--- src/rtl/seg_scan_if.sv ---
// -----------------------------------------------------------------------------
// seg_scan_if
// Bundle between a core (master) and the 7-segment scanner (slave).
//   d        core -> scanner   hex data, digit i = d[4i+3:4i], digit 0 rightmost
//   dp       core -> scanner   decimal point per digit, 1 = lit
//   en_mask  core -> scanner   per-digit enable, 0 = blanked (live)
//   load     core -> scanner   1-cycle pulse, capture d/dp as pending update
//   upd_ack  scanner -> core   1-cycle pulse, pending data now on display
//   an       scanner -> pins   digit select, active-low
//   cn       scanner -> pins   segments {g,f,e,d,c,b,a}, active-low
//   dp_n     scanner -> pins   decimal point, active-low
// -----------------------------------------------------------------------------
interface seg_scan_if #(
    parameter int NDIG = 8
);
    logic [4*NDIG-1:0] d;
    logic [NDIG-1:0]   dp;
    logic [NDIG-1:0]   en_mask;
    logic              load;
    logic              upd_ack;
    logic [NDIG-1:0]   an;
    logic [6:0]        cn;
    logic              dp_n;

    modport master (
        output d, dp, en_mask, load,
        input  upd_ack, an, cn, dp_n
    );

    modport slave (
        input  d, dp, en_mask, load,
        output upd_ack, an, cn, dp_n
    );
endinterface

--- src/rtl/seg_scan_display.sv ---
// -----------------------------------------------------------------------------
// seg_scan_display
// Multiplexed common-anode 7-segment scanner for NDIG digits with an internal
// prescaler, per-digit enable, decimal points and a shadow-register update
// handshake: loaded data is only promoted to the displayed set at a frame
// boundary, so a frame never mixes old and new digits.
//
// Ports:
//   clk   system clock, posedge
//   rstn  asynchronous active-low reset
//   bus   seg_scan_if.slave (d, dp, en_mask, load in; upd_ack, an, cn, dp_n out)
//
// Parameters: NDIG (2..16 digits), DIV (clk cycles per digit slot, >=2).
//
// Optional feature: define SEG_LZB_EN for leading-zero blanking of the
// active data (digit 0 always shown, a lit dp on a digit or any lower digit
// keeps it visible). Without the macro no blanking logic is built.
// -----------------------------------------------------------------------------
module seg_scan_display #(
    parameter int NDIG = 8,
    parameter int DIV  = 100000
) (
    input  logic        clk,
    input  logic        rstn,
    seg_scan_if.slave   bus
);
    localparam int CW = $clog2(DIV);
    localparam int IW = $clog2(NDIG);
    localparam logic [CW-1:0] CNT_MAX = CW'(DIV - 1);
    localparam logic [IW-1:0] IDX_MAX = IW'(NDIG - 1);

    logic [CW-1:0]     cnt_q, cnt_d;
    logic [IW-1:0]     idx_q, idx_d;
    logic [4*NDIG-1:0] act_dat_q, act_dat_d;
    logic [NDIG-1:0]   act_dp_q, act_dp_d;
    logic [4*NDIG-1:0] pnd_dat_q, pnd_dat_d;
    logic [NDIG-1:0]   pnd_dp_q, pnd_dp_d;
    logic              pend_q, pend_d;
    logic              ack_q, ack_d;
    logic [NDIG-1:0]   an_q, an_d;
    logic [6:0]        cn_q, cn_d;
    logic              dpn_q, dpn_d;

    logic              tick;
    logic              wrap;
    logic [3:0]        nib;
    logic              show;

    function automatic logic [6:0] hex_to_seg(input logic [3:0] h);
        logic [6:0] s;
        case (h)
            4'h0: s = 7'b1000000;
            4'h1: s = 7'b1111001;
            4'h2: s = 7'b0100100;
            4'h3: s = 7'b0110000;
            4'h4: s = 7'b0011001;
            4'h5: s = 7'b0010010;
            4'h6: s = 7'b0000010;
            4'h7: s = 7'b1111000;
            4'h8: s = 7'b0000000;
            4'h9: s = 7'b0010000;
            4'hA: s = 7'b0001000;
            4'hB: s = 7'b0000011;
            4'hC: s = 7'b1000110;
            4'hD: s = 7'b0100001;
            4'hE: s = 7'b0000110;
            default: s = 7'b0001110;
        endcase
        return s;
    endfunction

    // Prescaler and digit index; the tick that wraps idx is the frame boundary.
    always_comb begin
        tick  = (cnt_q == CNT_MAX);
        wrap  = tick && (idx_q == IDX_MAX);
        cnt_d = tick ? '0 : cnt_q + 1'b1;
        idx_d = idx_q;
        if (tick) begin
            idx_d = (idx_q == IDX_MAX) ? '0 : idx_q + 1'b1;
        end
    end

    // Shadow update: a load on the boundary tick bypasses the pending
    // register, otherwise a pending update is promoted at the boundary.
    always_comb begin
        act_dat_d = act_dat_q;
        act_dp_d  = act_dp_q;
        pnd_dat_d = pnd_dat_q;
        pnd_dp_d  = pnd_dp_q;
        pend_d    = pend_q;
        ack_d     = 1'b0;
        if (wrap && (bus.load || pend_q)) begin
            act_dat_d = bus.load ? bus.d  : pnd_dat_q;
            act_dp_d  = bus.load ? bus.dp : pnd_dp_q;
            pend_d    = 1'b0;
            ack_d     = 1'b1;
        end else if (bus.load) begin
            pnd_dat_d = bus.d;
            pnd_dp_d  = bus.dp;
            pend_d    = 1'b1;
        end
    end

`ifdef SEG_LZB_EN
    logic nz_at_or_above;
    logic dp_at_or_below;

    // A digit survives blanking if a nonzero nibble sits at or above it, or a
    // lit dp sits at or below it.
    always_comb begin
        nz_at_or_above = 1'b0;
        dp_at_or_below = 1'b0;
        for (int j = 0; j < NDIG; j++) begin
            if ((j >= int'(idx_q)) && (act_dat_q[4*j +: 4] != 4'h0)) nz_at_or_above = 1'b1;
            if ((j <= int'(idx_q)) && act_dp_q[j])                   dp_at_or_below = 1'b1;
        end
    end
`endif

    // Output decode, registered one clk behind idx.
    always_comb begin
        nib  = act_dat_q[{idx_q, 2'b00} +: 4];
        show = bus.en_mask[idx_q];
`ifdef SEG_LZB_EN
        show = show && ((idx_q == '0) || nz_at_or_above || dp_at_or_below);
`endif
        an_d  = '1;
        cn_d  = 7'h7F;
        dpn_d = 1'b1;
        if (show) begin
            an_d[idx_q] = 1'b0;
            cn_d        = hex_to_seg(nib);
            dpn_d       = ~act_dp_q[idx_q];
        end
    end

    always_ff @(posedge clk or negedge rstn) begin
        if (!rstn) begin
            cnt_q     <= '0;
            idx_q     <= '0;
            act_dat_q <= '0;
            act_dp_q  <= '0;
            pnd_dat_q <= '0;
            pnd_dp_q  <= '0;
            pend_q    <= 1'b0;
            ack_q     <= 1'b0;
            an_q      <= '1;
            cn_q      <= 7'h7F;
            dpn_q     <= 1'b1;
        end else begin
            cnt_q     <= cnt_d;
            idx_q     <= idx_d;
            act_dat_q <= act_dat_d;
            act_dp_q  <= act_dp_d;
            pnd_dat_q <= pnd_dat_d;
            pnd_dp_q  <= pnd_dp_d;
            pend_q    <= pend_d;
            ack_q     <= ack_d;
            an_q      <= an_d;
            cn_q      <= cn_d;
            dpn_q     <= dpn_d;
        end
    end

    assign bus.an      = an_q;
    assign bus.cn      = cn_q;
    assign bus.dp_n    = dpn_q;
    assign bus.upd_ack = ack_q;
endmodule

--- src/flat_wrapper.sv ---
// flat-port wrapper written by rule: the top's interface ports become plain ports
module seg_scan_display_flat 
#(
    parameter int NDIG = 8,
    parameter int DIV  = 100000
)
  (clk, rstn, bus_d, bus_dp, bus_en_mask, bus_load, bus_upd_ack, bus_an, bus_cn, bus_dp_n);
  seg_scan_if #(.NDIG(NDIG)) bus_i ();
  input  logic clk;
  input  logic rstn;
  input wire logic [$bits(bus_i.d)-1:0] bus_d;
  input wire logic [$bits(bus_i.dp)-1:0] bus_dp;
  input wire logic [$bits(bus_i.en_mask)-1:0] bus_en_mask;
  input wire logic [$bits(bus_i.load)-1:0] bus_load;
  output wire logic [$bits(bus_i.upd_ack)-1:0] bus_upd_ack;
  output wire logic [$bits(bus_i.an)-1:0] bus_an;
  output wire logic [$bits(bus_i.cn)-1:0] bus_cn;
  output wire logic [$bits(bus_i.dp_n)-1:0] bus_dp_n;
  assign bus_i.d = bus_d;
  assign bus_i.dp = bus_dp;
  assign bus_i.en_mask = bus_en_mask;
  assign bus_i.load = bus_load;
  assign bus_upd_ack = bus_i.upd_ack;
  assign bus_an = bus_i.an;
  assign bus_cn = bus_i.cn;
  assign bus_dp_n = bus_i.dp_n;
  seg_scan_display #(.NDIG(NDIG), .DIV(DIV)) u_core (.clk(clk), .rstn(rstn), .bus(bus_i));
endmodule
--- config.mk ---
export PLATFORM = asap7
export DESIGN_NAME = seg_scan_display_flat
export DESIGN_NICKNAME = d
export VERILOG_FILES = /design/src/rtl/seg_scan_if.sv /design/src/rtl/seg_scan_display.sv /design/src/flat_wrapper.sv
export SDC_FILE = /design/constraint.sdc
export NUM_CORES = 1
export LEC_CHECK = 0
export ABC_AREA = 1
export BUFFER_PORTS_ARGS = -buffer_cell BUFx2_ASAP7_75t_R
export CORE_MARGIN = 1
export CORE_UTILIZATION = 35
export CORNER = TC
export CTS_CLUSTER_SIZE = 40
export DETAILED_ROUTE_END_ITERATION = 10
export MAX_ROUTING_LAYER = M5
export PLACE_DENSITY = 0.63
export SETUP_SLACK_MARGIN = 15.0
export SYNTH_ARGS = -nofsm -noshare
export SYNTH_HDL_FRONTEND = slang
export SYNTH_SLANG_ARGS = --single-unit
export TNS_END_PERCENT = 1
--- constraint.sdc ---
# times in ps, capacitances in fF
create_clock -name clk -period 330 [get_ports clk]
set_input_delay 0 -clock clk [delete_from_list [all_inputs] [get_ports clk]]
set_output_delay 0 -clock clk [all_outputs]
set_load 1 [all_outputs]
# Yosys cells after proc, flatten, opt, wreduce, memory -nomap -nowiden
# Memory sizes are Yosys's and may differ from the RTL's.
# Cells that the tools add are included.
# W data, S select, Z words.
[word_totals]
ff_bits = 118
mem_bits_ro = 112
input_bits = 51
out_inout_bits = 17
elab_cells = 42
mem_count = 1
[classes]
addsub = 2
magnitude_cmp = 2
eq_ne = 2
shift = 1
muxes = 16
bitwise_logic = 2
reduce_logical = 5
[mem_list]
columns = ["memory", "depth", "width", "read_ports", "rd_ports_with_merged_regs", "write_ports", "line", "rtl"]
rows = [
  ["(name not given)", 16, 7, 1, 0, 0, "seg_scan_display.sv:51", "case (h)"],
]
[ops]
columns = ["cell", "n"]
rows = [
  ["$mux W32", 1],
  ["$shiftx A32 B6 Y4", 1],
  ["$add A17 B1 Y17 const B", 1],
  ["$eq A17 B17 Y1 const B", 1],
  ["$mux W17", 1],
  ["$mux W8", 2],
  ["$not A8 Y8", 1],
  ["$mux W1", 7],
  ["$mux W7", 1],
  ["$bmux W1 S3", 2],
  ["$lt A3 B4 Y1 const B", 1],
  ["$add A3 B1 Y3 const B", 1],
  ["$demux W1 S3", 1],
  ["$eq A3 B3 Y1 const B", 1],
  ["$ge A3 B1 Y1 const B", 1],
  ["$logic_and A1 B1 Y1", 3],
  ["$mux W3", 1],
  ["$reduce_bool A2 Y1", 1],
  ["$logic_or A1 B1 Y1", 1],
  ["$not A1 Y1", 1],
]

# Depth between registers and ports, before layout
# Gate-level depths: netlist of run 1.
[logic_depth]
ltp_word = 6
mapped_depth = 11
ltp_nobuf = 10

# Worst setup path after synthesis of run 1
# No wires, ideal clock.
[synth_path]
path_type = "register to register"
from = "register u_core.cnt_q[10]"
to = "register u_core.pnd_dat_q[10]"
setup_ps = 26.8
arrival_ps = 262.0
required_ps = 303.2
setup_slack_ps = 41.1
stages_incl_launch_ff = 8
n_path_buf = 2
synth_period_minus_slack_ps = 288.9
cell_sequence = "DFFASRHQNx1 > NOR2x2 > AND4x1 > AND4x2 > NAND2x2 > BUFx6f > BUFx4f > OAI21x1"
[synth_between]
elab_chain_len = 3
[synth_lines]
columns = ["item", "line", "rtl"]
rows = [
  ["start, declared", "seg_scan_display.sv:32", "logic [CW-1:0] cnt_q, cnt_d;"],
  ["start signal, assigned", "seg_scan_display.sv:151", "cnt_q <= cnt_d;"],
  ["$eq A17 B17 Y1", "seg_scan_display.sv:74", "tick = (cnt_q == CNT_MAX);"],
  ["$logic_and A1 B1 Y1", "seg_scan_display.sv:75", "wrap = tick && (idx_q == IDX_MAX);"],
  ["$logic_and A1 B1 Y1", "seg_scan_display.sv:92", "if (wrap && (bus.load || pend_q)) begin"],
  ["end signal, assigned", "seg_scan_display.sv:155", "pnd_dat_q <= pnd_dat_d;"],
  ["end, declared", "seg_scan_display.sv:36", "logic [4*NDIG-1:0] pnd_dat_q, pnd_dat_d;"],
]
# No other way between the ends.
# A chain may end at the register's enable or synchronous reset.

# Worst setup path in the final report of run 1
[layout_path]
from = "register u_core.idx_q[0]"
to = "register u_core.cn_q[1], in the netlist u_core.bus.cn[1]"
[layout_between]
elab_chain_len = 3
word_cells_on_any_way = 5
classes_between = "shift (1); mux (3); memory (1)"
[layout_lines]
columns = ["item", "line", "rtl"]
rows = [
  ["start, declared", "seg_scan_display.sv:33", "logic [IW-1:0] idx_q, idx_d;"],
  ["start signal, assigned", "seg_scan_display.sv:152", "idx_q <= idx_d;"],
  ["$shiftx A32 B6 Y4 or $bmux W1 S3 (tied branches)", "seg_scan_display.sv:122, seg_scan_display.sv:123", ""],
  ["$mem_v2 Z16 W7 or $mux W1 (tied branches)", "--", ""],
  ["$mux W7 (*)", "seg_scan_display.sv:130", "if (show) begin"],
  ["via u_core.cn_d[1]", "seg_scan_display.sv:41", "logic [6:0] cn_q, cn_d;"],
  ["end signal, assigned", "seg_scan_display.sv:160", "cn_q <= cn_d;"],
  ["end, declared", "seg_scan_display.sv:41", ""],
]
# The timed path passes the listed nets; every way through them passes the cells marked *. The select of a mux whose other input is x is not followed.

==> results_dict.tcl, run 1 <==
set metrics [dict create \
    cp.required_ps 393 \
    syn_avg_cell_area_um2 0.145 \
    yosys_warnings 1 \
    ys_seq_elements 118 \
    vias 7189 \
    dp_cells 974 \
    synth_cell_types 33 \
    synth-async-reset-ratio 1.00 \
    fin_setup_tns_ps 0 \
    drive_gt1_frac 0.369 \
    dpl_cell_area_um2 112 \
    route.m3.wl_um 984 \
    min_period_ps 308 \
    final_nets 1095 \
    nFillCells 1450 \
    layout_setup_ws_ps 21.5 \
    remaining_drc_errors 0 \
    power_mw 0.908 \
    path_clk_slew_ps 14 \
    max_freq_mhz 3240 \
    via_per_inst 6.09 \
    drt_iter0_drc 139 \
    area_delta_synth_final_pct 29.8 \
    yosysTopAreaCellShare 0.448 \
    wl_m4_um 115 \
    critPathMaxFanout 10 \
    hold_violations 0 \
    dr.pass1.iters 4 \
    arrival_ps 372 \
    cts.sinks 118 \
    status "complete, no violations" \
    worstSetupPathType "register to register" \
    wl_m2_um 799 \
    crit_path_end_kind "register" \
    synth_top_area_cell "DFFASRHQNx1" \
    hold_path.class "input pin to register" \
    skew_ps 4.73 \
    drv_slew 0 \
    postLayoutCellArea_um2 130 \
    timing.rr.end "u_core.bus.cn[1]$_DFF_PN1_" \
    grt_pass1_vias 6699 \
    gp_congestion 0.617 \
    cts_tree "built" \
    leakagePower_nw 104 \
    rsz0062_at_grt "yes" \
    reg2reg_depth 10 \
    hp-start "bus_d[24]" \
    start_util 0.354 \
    fp.dieW_um 18.9 \
    cts.root.buffer_cell "BUFx4" \
    dp_hpwl_um 1300 \
    route.final.wire_length_um 1960 \
    max-slew-margin-rel 0.333 \
    r2r-start "u_core.idx_q[0]$_DFFE_PN0P_" \
    numCtsBuffers 17 \
    tightest_slew_ps 213 \
    hold_end "u_core.act_dat_q[24]$_DFFE_PN0P_" \
    cts_buffer_depth 2 \
    syn_inst 690 \
    cts.htree.levels 4 \
    ys_top_cells_by_area "DFFASRHQNx1 (45%), OAI21x1 (13%), NAND2x1 (9.0%), OA21x2 (5.3%), AO21x1 (4.6%)" \
    highest_layer "M5" \
    syn_area_um2 99.9 \
    grt_usage 0.0891 \
    core_area_um2 282 \
    antennaDiodeCount 0 \
    ant_nets 0 \
    wl_per_cell_um 1.66 \
    io_buffer_count 67 \
    die_y_um 18.9 \
    synth_flop_cell "DFFASRHQNx1" \
    whs_path_depth 7 \
    grt_pass1_wl_um 3210 \
    dieArea_um2 357 \
    crit_path_start_kind "register" \
    setup_viol 0 \
    ys_seq_area_frac 0.448 \
    p_per_area_nw_per_um2 7000 \
    grt_overflow 0 \
    place_worst_setup_slack_ps 22.1 \
    ioPinCount 68 \
    final_cell_mix "BUFx2 (233), DFFASRHQNx1 (118), TIEHIx1 (118)" \
    finalNonFillerCells 1180 \
    final_min_period_over_clock_period 0.935 \
    layout_commonest_cell "BUFx2" \
    ir_drop_mv 2.46 \
    drv_cap 0 \
    insertion_delay_ps 84 \
    rows 62 \
    grt_max_degree 82 \
    reg2reg_slack_ps 22 \
]
==> metrics by stage <==
| step | hold WS (ps) | util |
|---|---|---|
| after floorplan | -26.7 | - |
| after CTS | 0.498 | 0.455 |
| after global routing | 1.63 | 0.460 |
| after global placement | 17.2 | 0.395 |
| after detailed placement | 16.9 | 0.395 |
| final | 4.48 | 0.460 |
==> cells in the mapped netlist (3+ instances only) <==
master,instances
DFFASRHQNx1,118
XOR2x2,11
INVx1,74
INVx2,4
NAND3x1,4
AND4x1,6
NOR2x2,7
AOI21x1,24
NOR2x1,31
AO21x1,52
BUFx4f,4
OA21x2,52
BUFx3,9
AND2x2,12
OR3x1,4
BUFx6f,7
AND5x1,3
OAI21x1,114
AND3x1,8
BUFx12f,4
NAND2x2,10
NAND2x1,103
BUFx2,17
==> critical path, stage by stage, from the launching register on <==
cell and delay, ps:
DFFASRHQNx1 72, BUFx3 26, BUFx4 34, NAND2x1 14, AOI21x1 14, OAI21x1 19, NAND2x2 31, OAI21x1 27
NOR2x1 17, NOR2x1 16, NAND2x2 12
==> state kept, by name, summed over array words and instances, names as in the netlist <==
register            count
u_core.act_dat_q       32
u_core.pnd_dat_q       32
u_core.cnt_q           17
u_core.act_dp_q         8
u_core.bus.an           8
u_core.pnd_dp_q         8
u_core.bus.cn           7
u_core.idx_q            3
u_core.bus.dp_n         1
u_core.bus.upd_ack      1
u_core.pend_q           1
==> metal layers <==
layer  global-route usage  vias to the layer above
M4                 0.0174                       64
M5                 0.0212                        0
M6                      -                        0
M3                  0.136                      269
M1                      -                     2847
M2                  0.160                     4009
M7                      -                        -
==> logic make-up (layout without fill, tap and decap cells) <==
| group | after synthesis | in the layout | synth area share |
|---|---|---|---|
| AOI/OAI and AO/OA | 246 | 246 | 0.266 |
| xor gates and xnor gates | 11 | 11 | 0.0177 |
| other | 1 | 118 | 0.000438 |
| and+or+nand+nor | 194 | 194 | 0.187 |
| buffers and inverters | 120 | 369 | 0.0819 |
| DFF | 118 | 118 | 0.448 |
==> power breakdown <==
group	switching [mW]	total, mW	internal, mW
sequential	0.0100	0.320	0.310
combinational	0.0623	0.129	0.0666
clock	0.176	0.459	0.283
total	0.248	0.908	0.659
==> worst max-delay path by stage <==
| stage | from | to | slack (ps) |
|---|---|---|---|
| floorplan | u_core.cnt_q[10]$_DFF_PN0_ | u_core.pnd_dat_q[10]$_DFFE_PN0N_ | 41 |
| global placement | u_core.cnt_q[0]$_DFF_PN0_ | u_core.cnt_q[13]$_DFF_PN0_ | 25 |
| detailed placement | u_core.cnt_q[0]$_DFF_PN0_ | u_core.cnt_q[7]$_DFF_PN0_ | 22 |
| CTS | u_core.idx_q[0]$_DFFE_PN0P_ | u_core.bus.dp_n$_DFF_PN1_ | 18 |
| global route | u_core.idx_q[0]$_DFFE_PN0P_ | u_core.bus.cn[1]$_DFF_PN1_ | 12 |
| finish | u_core.idx_q[0]$_DFFE_PN0P_ | u_core.bus.cn[1]$_DFF_PN1_ | 22 |
==> area by class of cell <==
class                   instances  area [um2]  area share
multi-input cells             451        46.9       0.362
clock inverters                 6       0.481     0.00371
inverters                      79        3.66      0.0282
repair buffers                259        20.5       0.158
flip-flops and latches        118        44.7       0.345
tie cells                     118        5.16      0.0398
well taps                     124        3.62      0.0279
clock buffers                  25        4.52      0.0349
==> repair_timing <==
| action | 4_1_cts | 5_1_grt |
|---|---|---|
| setup endpoints to repair | 0 | 50 |
| hold buffers | 164 | 1 |
| hold endpoints to repair | 130 | 1 |
| gates resized for setup | 0 | 5 |
| setup buffers | 0 | 8 |
Power figures use the tool's default switching activity.
==> run 2, diff against run 1 <==
- TNS_END_PERCENT: 1 -> unset
- clock period: 330 -> 360 ps (I/O delays scaled with it)
==> run 2 against run 1 <==
The flow now finishes with violations (hold timing). Sequential cell count is the same. Clock power shrank 8.5%. Combinational power shrank 12%. Clock skew grew 5.7 ps. Via count shrank 1.0%. Final cell count shrank 1.6%. Register-to-register slack gained 4 ps. Non-clock buffer count shrank 17. Critical path depth is the same. Die area is the same. Cell area shrank 1.5%. Highest routed layer unchanged.
==> results_dict.tcl, run 2 (synthesized netlist as in run 1, its figures left out) <==
set metrics [dict create \
    status "finished, violations left" \
    violations "hold timing" \
    wl_m2_um 822 \
    cts_resized 0 \
    via_per_inst 6.13 \
    setup_viol 0 \
    io_buffer_count 67 \
    crit_path_end_kind "register" \
    grt_overflow 0 \
    wl_per_cell_um 1.66 \
    regArea_um2 44.7 \
    die_y_um 18.9 \
    dpl_cell_area_um2 111 \
    wl_m4_um 104 \
    core_area_um2 282 \
    layout_commonest_cell "BUFx2" \
    max_freq_mhz 2990 \
    critPathMaxFanout 18 \
    path_clk_slew_ps 15 \
    gp_congestion 0.602 \
    antennaDiodeCount 0 \
    numCtsBuffers 17 \
    fin_setup_tns_ps 0 \
    grt_pass1_vias 6545 \
    grt_usage 0.0881 \
    worstSetupPathType "register to register" \
    p_per_area_nw_per_um2 6470 \
    area_delta_synth_final_pct 27.8 \
    reg2reg_depth 10 \
    arrival_ps 401 \
    route.final.wire_length_um 1930 \
    skew_ps 10.4 \
    hold_path.class "input pin to asynchronous set/reset pin" \
    drv_slew 0 \
    crit_path_start_kind "register" \
    final_nets 1078 \
    hold_violations 2 \
    vias 7115 \
    cts_buffer_depth 2 \
    final_cell_mix "BUFx2 (226), DFFASRHQNx1 (118), TIEHIx1 (118)" \
    cts.htree.levels 4 \
    dieArea_um2 357 \
    cts_tree "built" \
    grt_pass1_wl_um 3180 \
    route.m3.wl_um 960 \
    final_min_period_over_clock_period 0.929 \
    min_period_ps 334 \
    ioPinCount 68 \
    drive_gt1_frac 0.358 \
    whs_ps -0.247 \
    remaining_drc_errors 0 \
    rsz0062_at_grt "no" \
    max-slew-margin-rel 0.200 \
    tightest_slew_ps 256 \
    postLayoutCellArea_um2 128 \
    ir_drop_mv 2.56 \
    fp.dieW_um 18.9 \
    top_regs "u_core.act_dat_q x32, u_core.pnd_dat_q x32, u_core.cnt_q x17" \
    leakagePower_nw 101 \
    dr.pass1.iters 4 \
    rows 62 \
    cp.required_ps 426 \
    insertion_delay_ps 89 \
    nFillCells 1459 \
    grt_max_degree 81 \
    multi_input_area_um2 46.9 \
    start_util 0.354 \
    ant_nets 0 \
    cts.sinks 118 \
    drv_cap 0 \
    dp_hpwl_um 1290 \
    cts.root.buffer_cell "BUFx4" \
    drt_iter0_drc 189 \
]
[run 2: cell count changes in the layout (fill, tap and decap cells not counted)]
cell    change
INVx2       +3
BUFx4f      -1
BUFx3      -10
BUFx2       -7
INVx3       -4
BUFx24      -2
BUFx6f      +5
BUFx8       +1
BUFx4       -1
INVx4       -3
[run 2: repair_timing]
item | CTS | global route
setup endpoints to repair | 0 | 1
hold endpoints to repair | 138 | 5
hold buffers | 152 | 5
setup buffers | 0 | 0
[run 2: per-layer routing]
layer,GRT usage,share of wire,vias to the layer above
M1,-,-,2811
M4,0.0163,0.054,48
M5,0.0184,0.023,0
M2,0.164,0.43,3980
M6,-,0,0
M7,-,0,-
M3,0.132,0.50,276
[run 2: area by class of cell]
| cell class | instances | area share |
|---|---|---|
| multi-input cells | 451 | 0.368 |
| repair buffers | 242 | 0.147 |
| clock inverters | 2 | 0.00114 |
| flip-flops and latches | 118 | 0.350 |
| inverters | 79 | 0.0283 |
| tie cells | 118 | 0.0404 |
| clock buffers | 27 | 0.0373 |
| well taps | 124 | 0.0283 |
[run 2: path summary, 6_finish.rpt]
check	to	slack [ps]	from
max	u_core.bus.dp_n$_DFF_PN1_	26	u_core.idx_q[0]$_DFFE_PN0P_
min	u_core.cnt_q[10]$_DFF_PN0_	-0.2	rstn
max reg2reg	u_core.bus.dp_n$_DFF_PN1_	26	u_core.idx_q[0]$_DFFE_PN0P_
min reg2reg	u_core.pnd_dat_q[13]$_DFFE_PN0N_	55	u_core.pnd_dat_q[13]$_DFFE_PN0N_
max in group asynchronous	u_core.bus.an[6]$_DFF_PN1_	216	rstn
min in group clk	u_core.act_dat_q[5]$_DFFE_PN0P_	0.4	bus_d[5]
[run 2: per-stage QoR]
stage               power, mW  instances  utilization  worst slack (ps)
finish                  0.826       1161        0.453              25.6
global route            0.852       1161        0.453              17.8
CTS                     0.831       1155        0.451              26.7
detailed placement      0.385        974        0.394              36.9
global placement        0.384        974        0.394              42.5
floorplan               0.360        807            -              71.1
[run 2: power breakdown]
| part | total (mW) | switching [mW] | internal (mW) |
|---|---|---|---|
| combinational | 0.113 | 0.0556 | 0.0575 |
| clock | 0.420 | 0.153 | 0.267 |
| sequential | 0.293 | 0.00908 | 0.284 |
[run 2: critical path, stage by stage, from the launching register on]
cell,delay (ps)
DFFASRHQNx1,67
BUFx10,36
NOR2x1,18
BUFx3,30
AO22x1,29
BUFx2,20
OA21x2,22
BUFx2,25
NOR2x2,21
INVx2,23
NAND2x1,18
==> run 3, diff against run 2 <==
- RECOVER_POWER: unset -> 50
==> run 3 against run 2 <==
The flow now finishes without violations. Global-route usage unchanged. Sequential cell count unchanged. Setup slack about the same. Hold slack improved by 0.59 ps. Combinational power about the same. Non-clock buffer count unchanged. Sequential power about the same. Power about the same. Fmax unchanged. Sequential share of layout area about the same.
==> results_dict.tcl, run 3 (synthesized netlist as in run 1, its figures left out) <==
set metrics [dict create \
    status "complete, no violations" \
    place_worst_setup_slack_ps 36.9 \
    hp-start "bus_d[5]" \
    whs_ps 0.342 \
    cts.root.buffer_cell "BUFx4" \
    cts_buffer_depth 2 \
    hold_violations 0 \
    wl_per_cell_um 1.66 \
    post-route-util 0.452 \
    cts_resized 0 \
    area_delta_synth_final_pct 27.7 \
    p_per_area_nw_per_um2 6470 \
    crit_path_end_kind "register" \
    reg2reg_depth 10 \
    drive_gt1_frac 0.358 \
    drt_iter0_drc 189 \
    timing.rr.end "u_core.bus.dp_n$_DFF_PN1_" \
    dr.pass1.iters 4 \
    hold_path.class "input pin to register" \
    skew_ps 10.4 \
    cts_tree "built" \
    critPathMaxFanout 18 \
    gp_congestion 0.602 \
    drv_slew 0 \
    drv_cap 0 \
    ioPinCount 68 \
    power_mw 0.825 \
    route.final.wire_length_um 1930 \
    die_y_um 18.9 \
    ir_drop_mv 2.56 \
    numCtsBuffers 17 \
    remaining_drc_errors 0 \
    max_freq_mhz 2990 \
    grt_max_degree 81 \
    wl_m2_um 823 \
    max-slew-margin-rel 0.199 \
    worstSetupPathType "register to register" \
    top_regs "u_core.act_dat_q x32, u_core.pnd_dat_q x32, u_core.cnt_q x17" \
    min_period_ps 334 \
    nFillCells 1460 \
    via_per_inst 6.13 \
    io_buffer_count 67 \
    core_area_um2 282 \
    multi_input_area_um2 46.9 \
    dp_hpwl_um 1290 \
    route.m3.wl_um 959 \
    rsz0062_at_grt "no" \
    r2r-start "u_core.idx_q[0]$_DFFE_PN0P_" \
    cts.htree.levels 4 \
    start_util 0.354 \
    vias 7113 \
    arrival_ps 401 \
    layout_setup_ws_ps 25.6 \
    grt_usage 0.0881 \
    grt_pass1_wl_um 3180 \
    clock_power_share 0.508 \
    switchingPower_mw 0.218 \
    antennaDiodeCount 0 \
    insertion_delay_ps 89 \
    cts.sinks 118 \
    fin_setup_tns_ps 0 \
    leakagePower_nw 101 \
    grt_pass1_vias 6545 \
    path_clk_slew_ps 15 \
    pwr-share-comb 0.136 \
    final_min_period_over_clock_period 0.929 \
    fp.dieW_um 18.9 \
    dieArea_um2 357 \
    setup_viol 0 \
    seq_power_share 0.355 \
    p_int_mw 0.608 \
    swShare 0.264 \
    final_nets 1078 \
    layout_commonest_cell "BUFx2" \
    whs_path_depth 7 \
    grt_overflow 0 \
    cp.required_ps 426 \
    hold_end "u_core.act_dat_q[5]$_DFFE_PN0P_" \
    rows 62 \
    reg2reg_slack_ps 26 \
    tightest_slew_ps 256 \
    ant_nets 0 \
    final_cell_mix "BUFx2 (229), DFFASRHQNx1 (118), TIEHIx1 (118)" \
    crit_path_start_kind "register" \
    regArea_um2 44.7 \
    wl_m4_um 104 \
]
==> run 3: cell types whose count changed in the layout (fill, tap and decap cells not counted) <==
cell	before	now
BUFx2	226	229
BUFx3	8	7
BUFx6f	9	7
==> run 3: per-stage QoR <==
step | instances | area [um2]
4_1_cts | 1155 | 127
5_1_grt | 1161 | 128
3_5_place_dp | 974 | 111
3_3_place_gp | 974 | 111
2_1_floorplan | 807 | 105
6_report | 1161 | 128
==> run 3: metal layers <==
metal  vias up  global-route usage  part of all wire
M1        2811                   -                 -
M2        3980               0.164              0.43
M3         274               0.132              0.50
M4          48              0.0163             0.054
M5           0              0.0184             0.023
M6           0                   -                 0
M7           -                   -                 0
==> run 3: how the worst max path moves through the flow <==
| stage | depth (start not counted) | end | from | slack (ps) |
|---|---|---|---|---|
| CTS | 10 | u_core.bus.dp_n$_DFF_PN1_ | u_core.idx_q[0]$_DFFE_PN0P_ | 27 |
| global placement | 9 | u_core.bus.cn[1]$_DFF_PN1_ | u_core.idx_q[1]$_DFFE_PN0P_ | 43 |
| detailed placement | 9 | u_core.bus.cn[1]$_DFF_PN1_ | u_core.idx_q[1]$_DFFE_PN0P_ | 37 |
| global route | 10 | u_core.bus.dp_n$_DFF_PN1_ | u_core.idx_q[0]$_DFFE_PN0P_ | 18 |
| finish | 10 | u_core.bus.dp_n$_DFF_PN1_ | u_core.idx_q[0]$_DFFE_PN0P_ | 26 |
| floorplan | 7 | u_core.pnd_dat_q[10]$_DFFE_PN0N_ | u_core.cnt_q[10]$_DFF_PN0_ | 71 |
==> run 3: critical path, cell delays in order, from the launching register on <==
cell	delay, ps
DFFASRHQNx1	67
BUFx10	36
NOR2x1	18
BUFx3	30
AO22x1	29
BUFx2	20
OA21x2	22
BUFx2	25
NOR2x2	21
INVx2	23
NAND2x1	18
==> run 3: cell type report <==
| type | count | area share |
|---|---|---|
| Clock buffer | 27 | 0.0374 |
| Clock inverter | 2 | 0.00114 |
| Inverter | 79 | 0.0284 |
| Multi-Input combinational cell | 451 | 0.368 |
| Sequential cell | 118 | 0.351 |
| Tap cell | 124 | 0.0284 |
| Tie cell | 118 | 0.0405 |
| Timing Repair Buffer | 242 | 0.145 |
==> run 3: what timing repair did <==
| item | CTS | global route |
|---|---|---|
| endpoints found under the setup margin | 0 | 1 |
| hold endpoints to repair | 138 | 5 |
| hold buffers | 152 | 5 |
| setup buffers | 0 | 0 |
==> run 3: power by group through the flow <==
stage / registers [mW] / clock network (mW) / logic [mW]
6_report: 0.293 / 0.420 / 0.113
5_1_grt: 0.294 / 0.438 / 0.119
4_1_cts: 0.293 / 0.425 / 0.112
3_5_place_dp: 0.299 / 0 / 0.0863
3_3_place_gp: 0.299 / 0 / 0.0858
2_1_floorplan: 0.298 / 0 / 0.0614
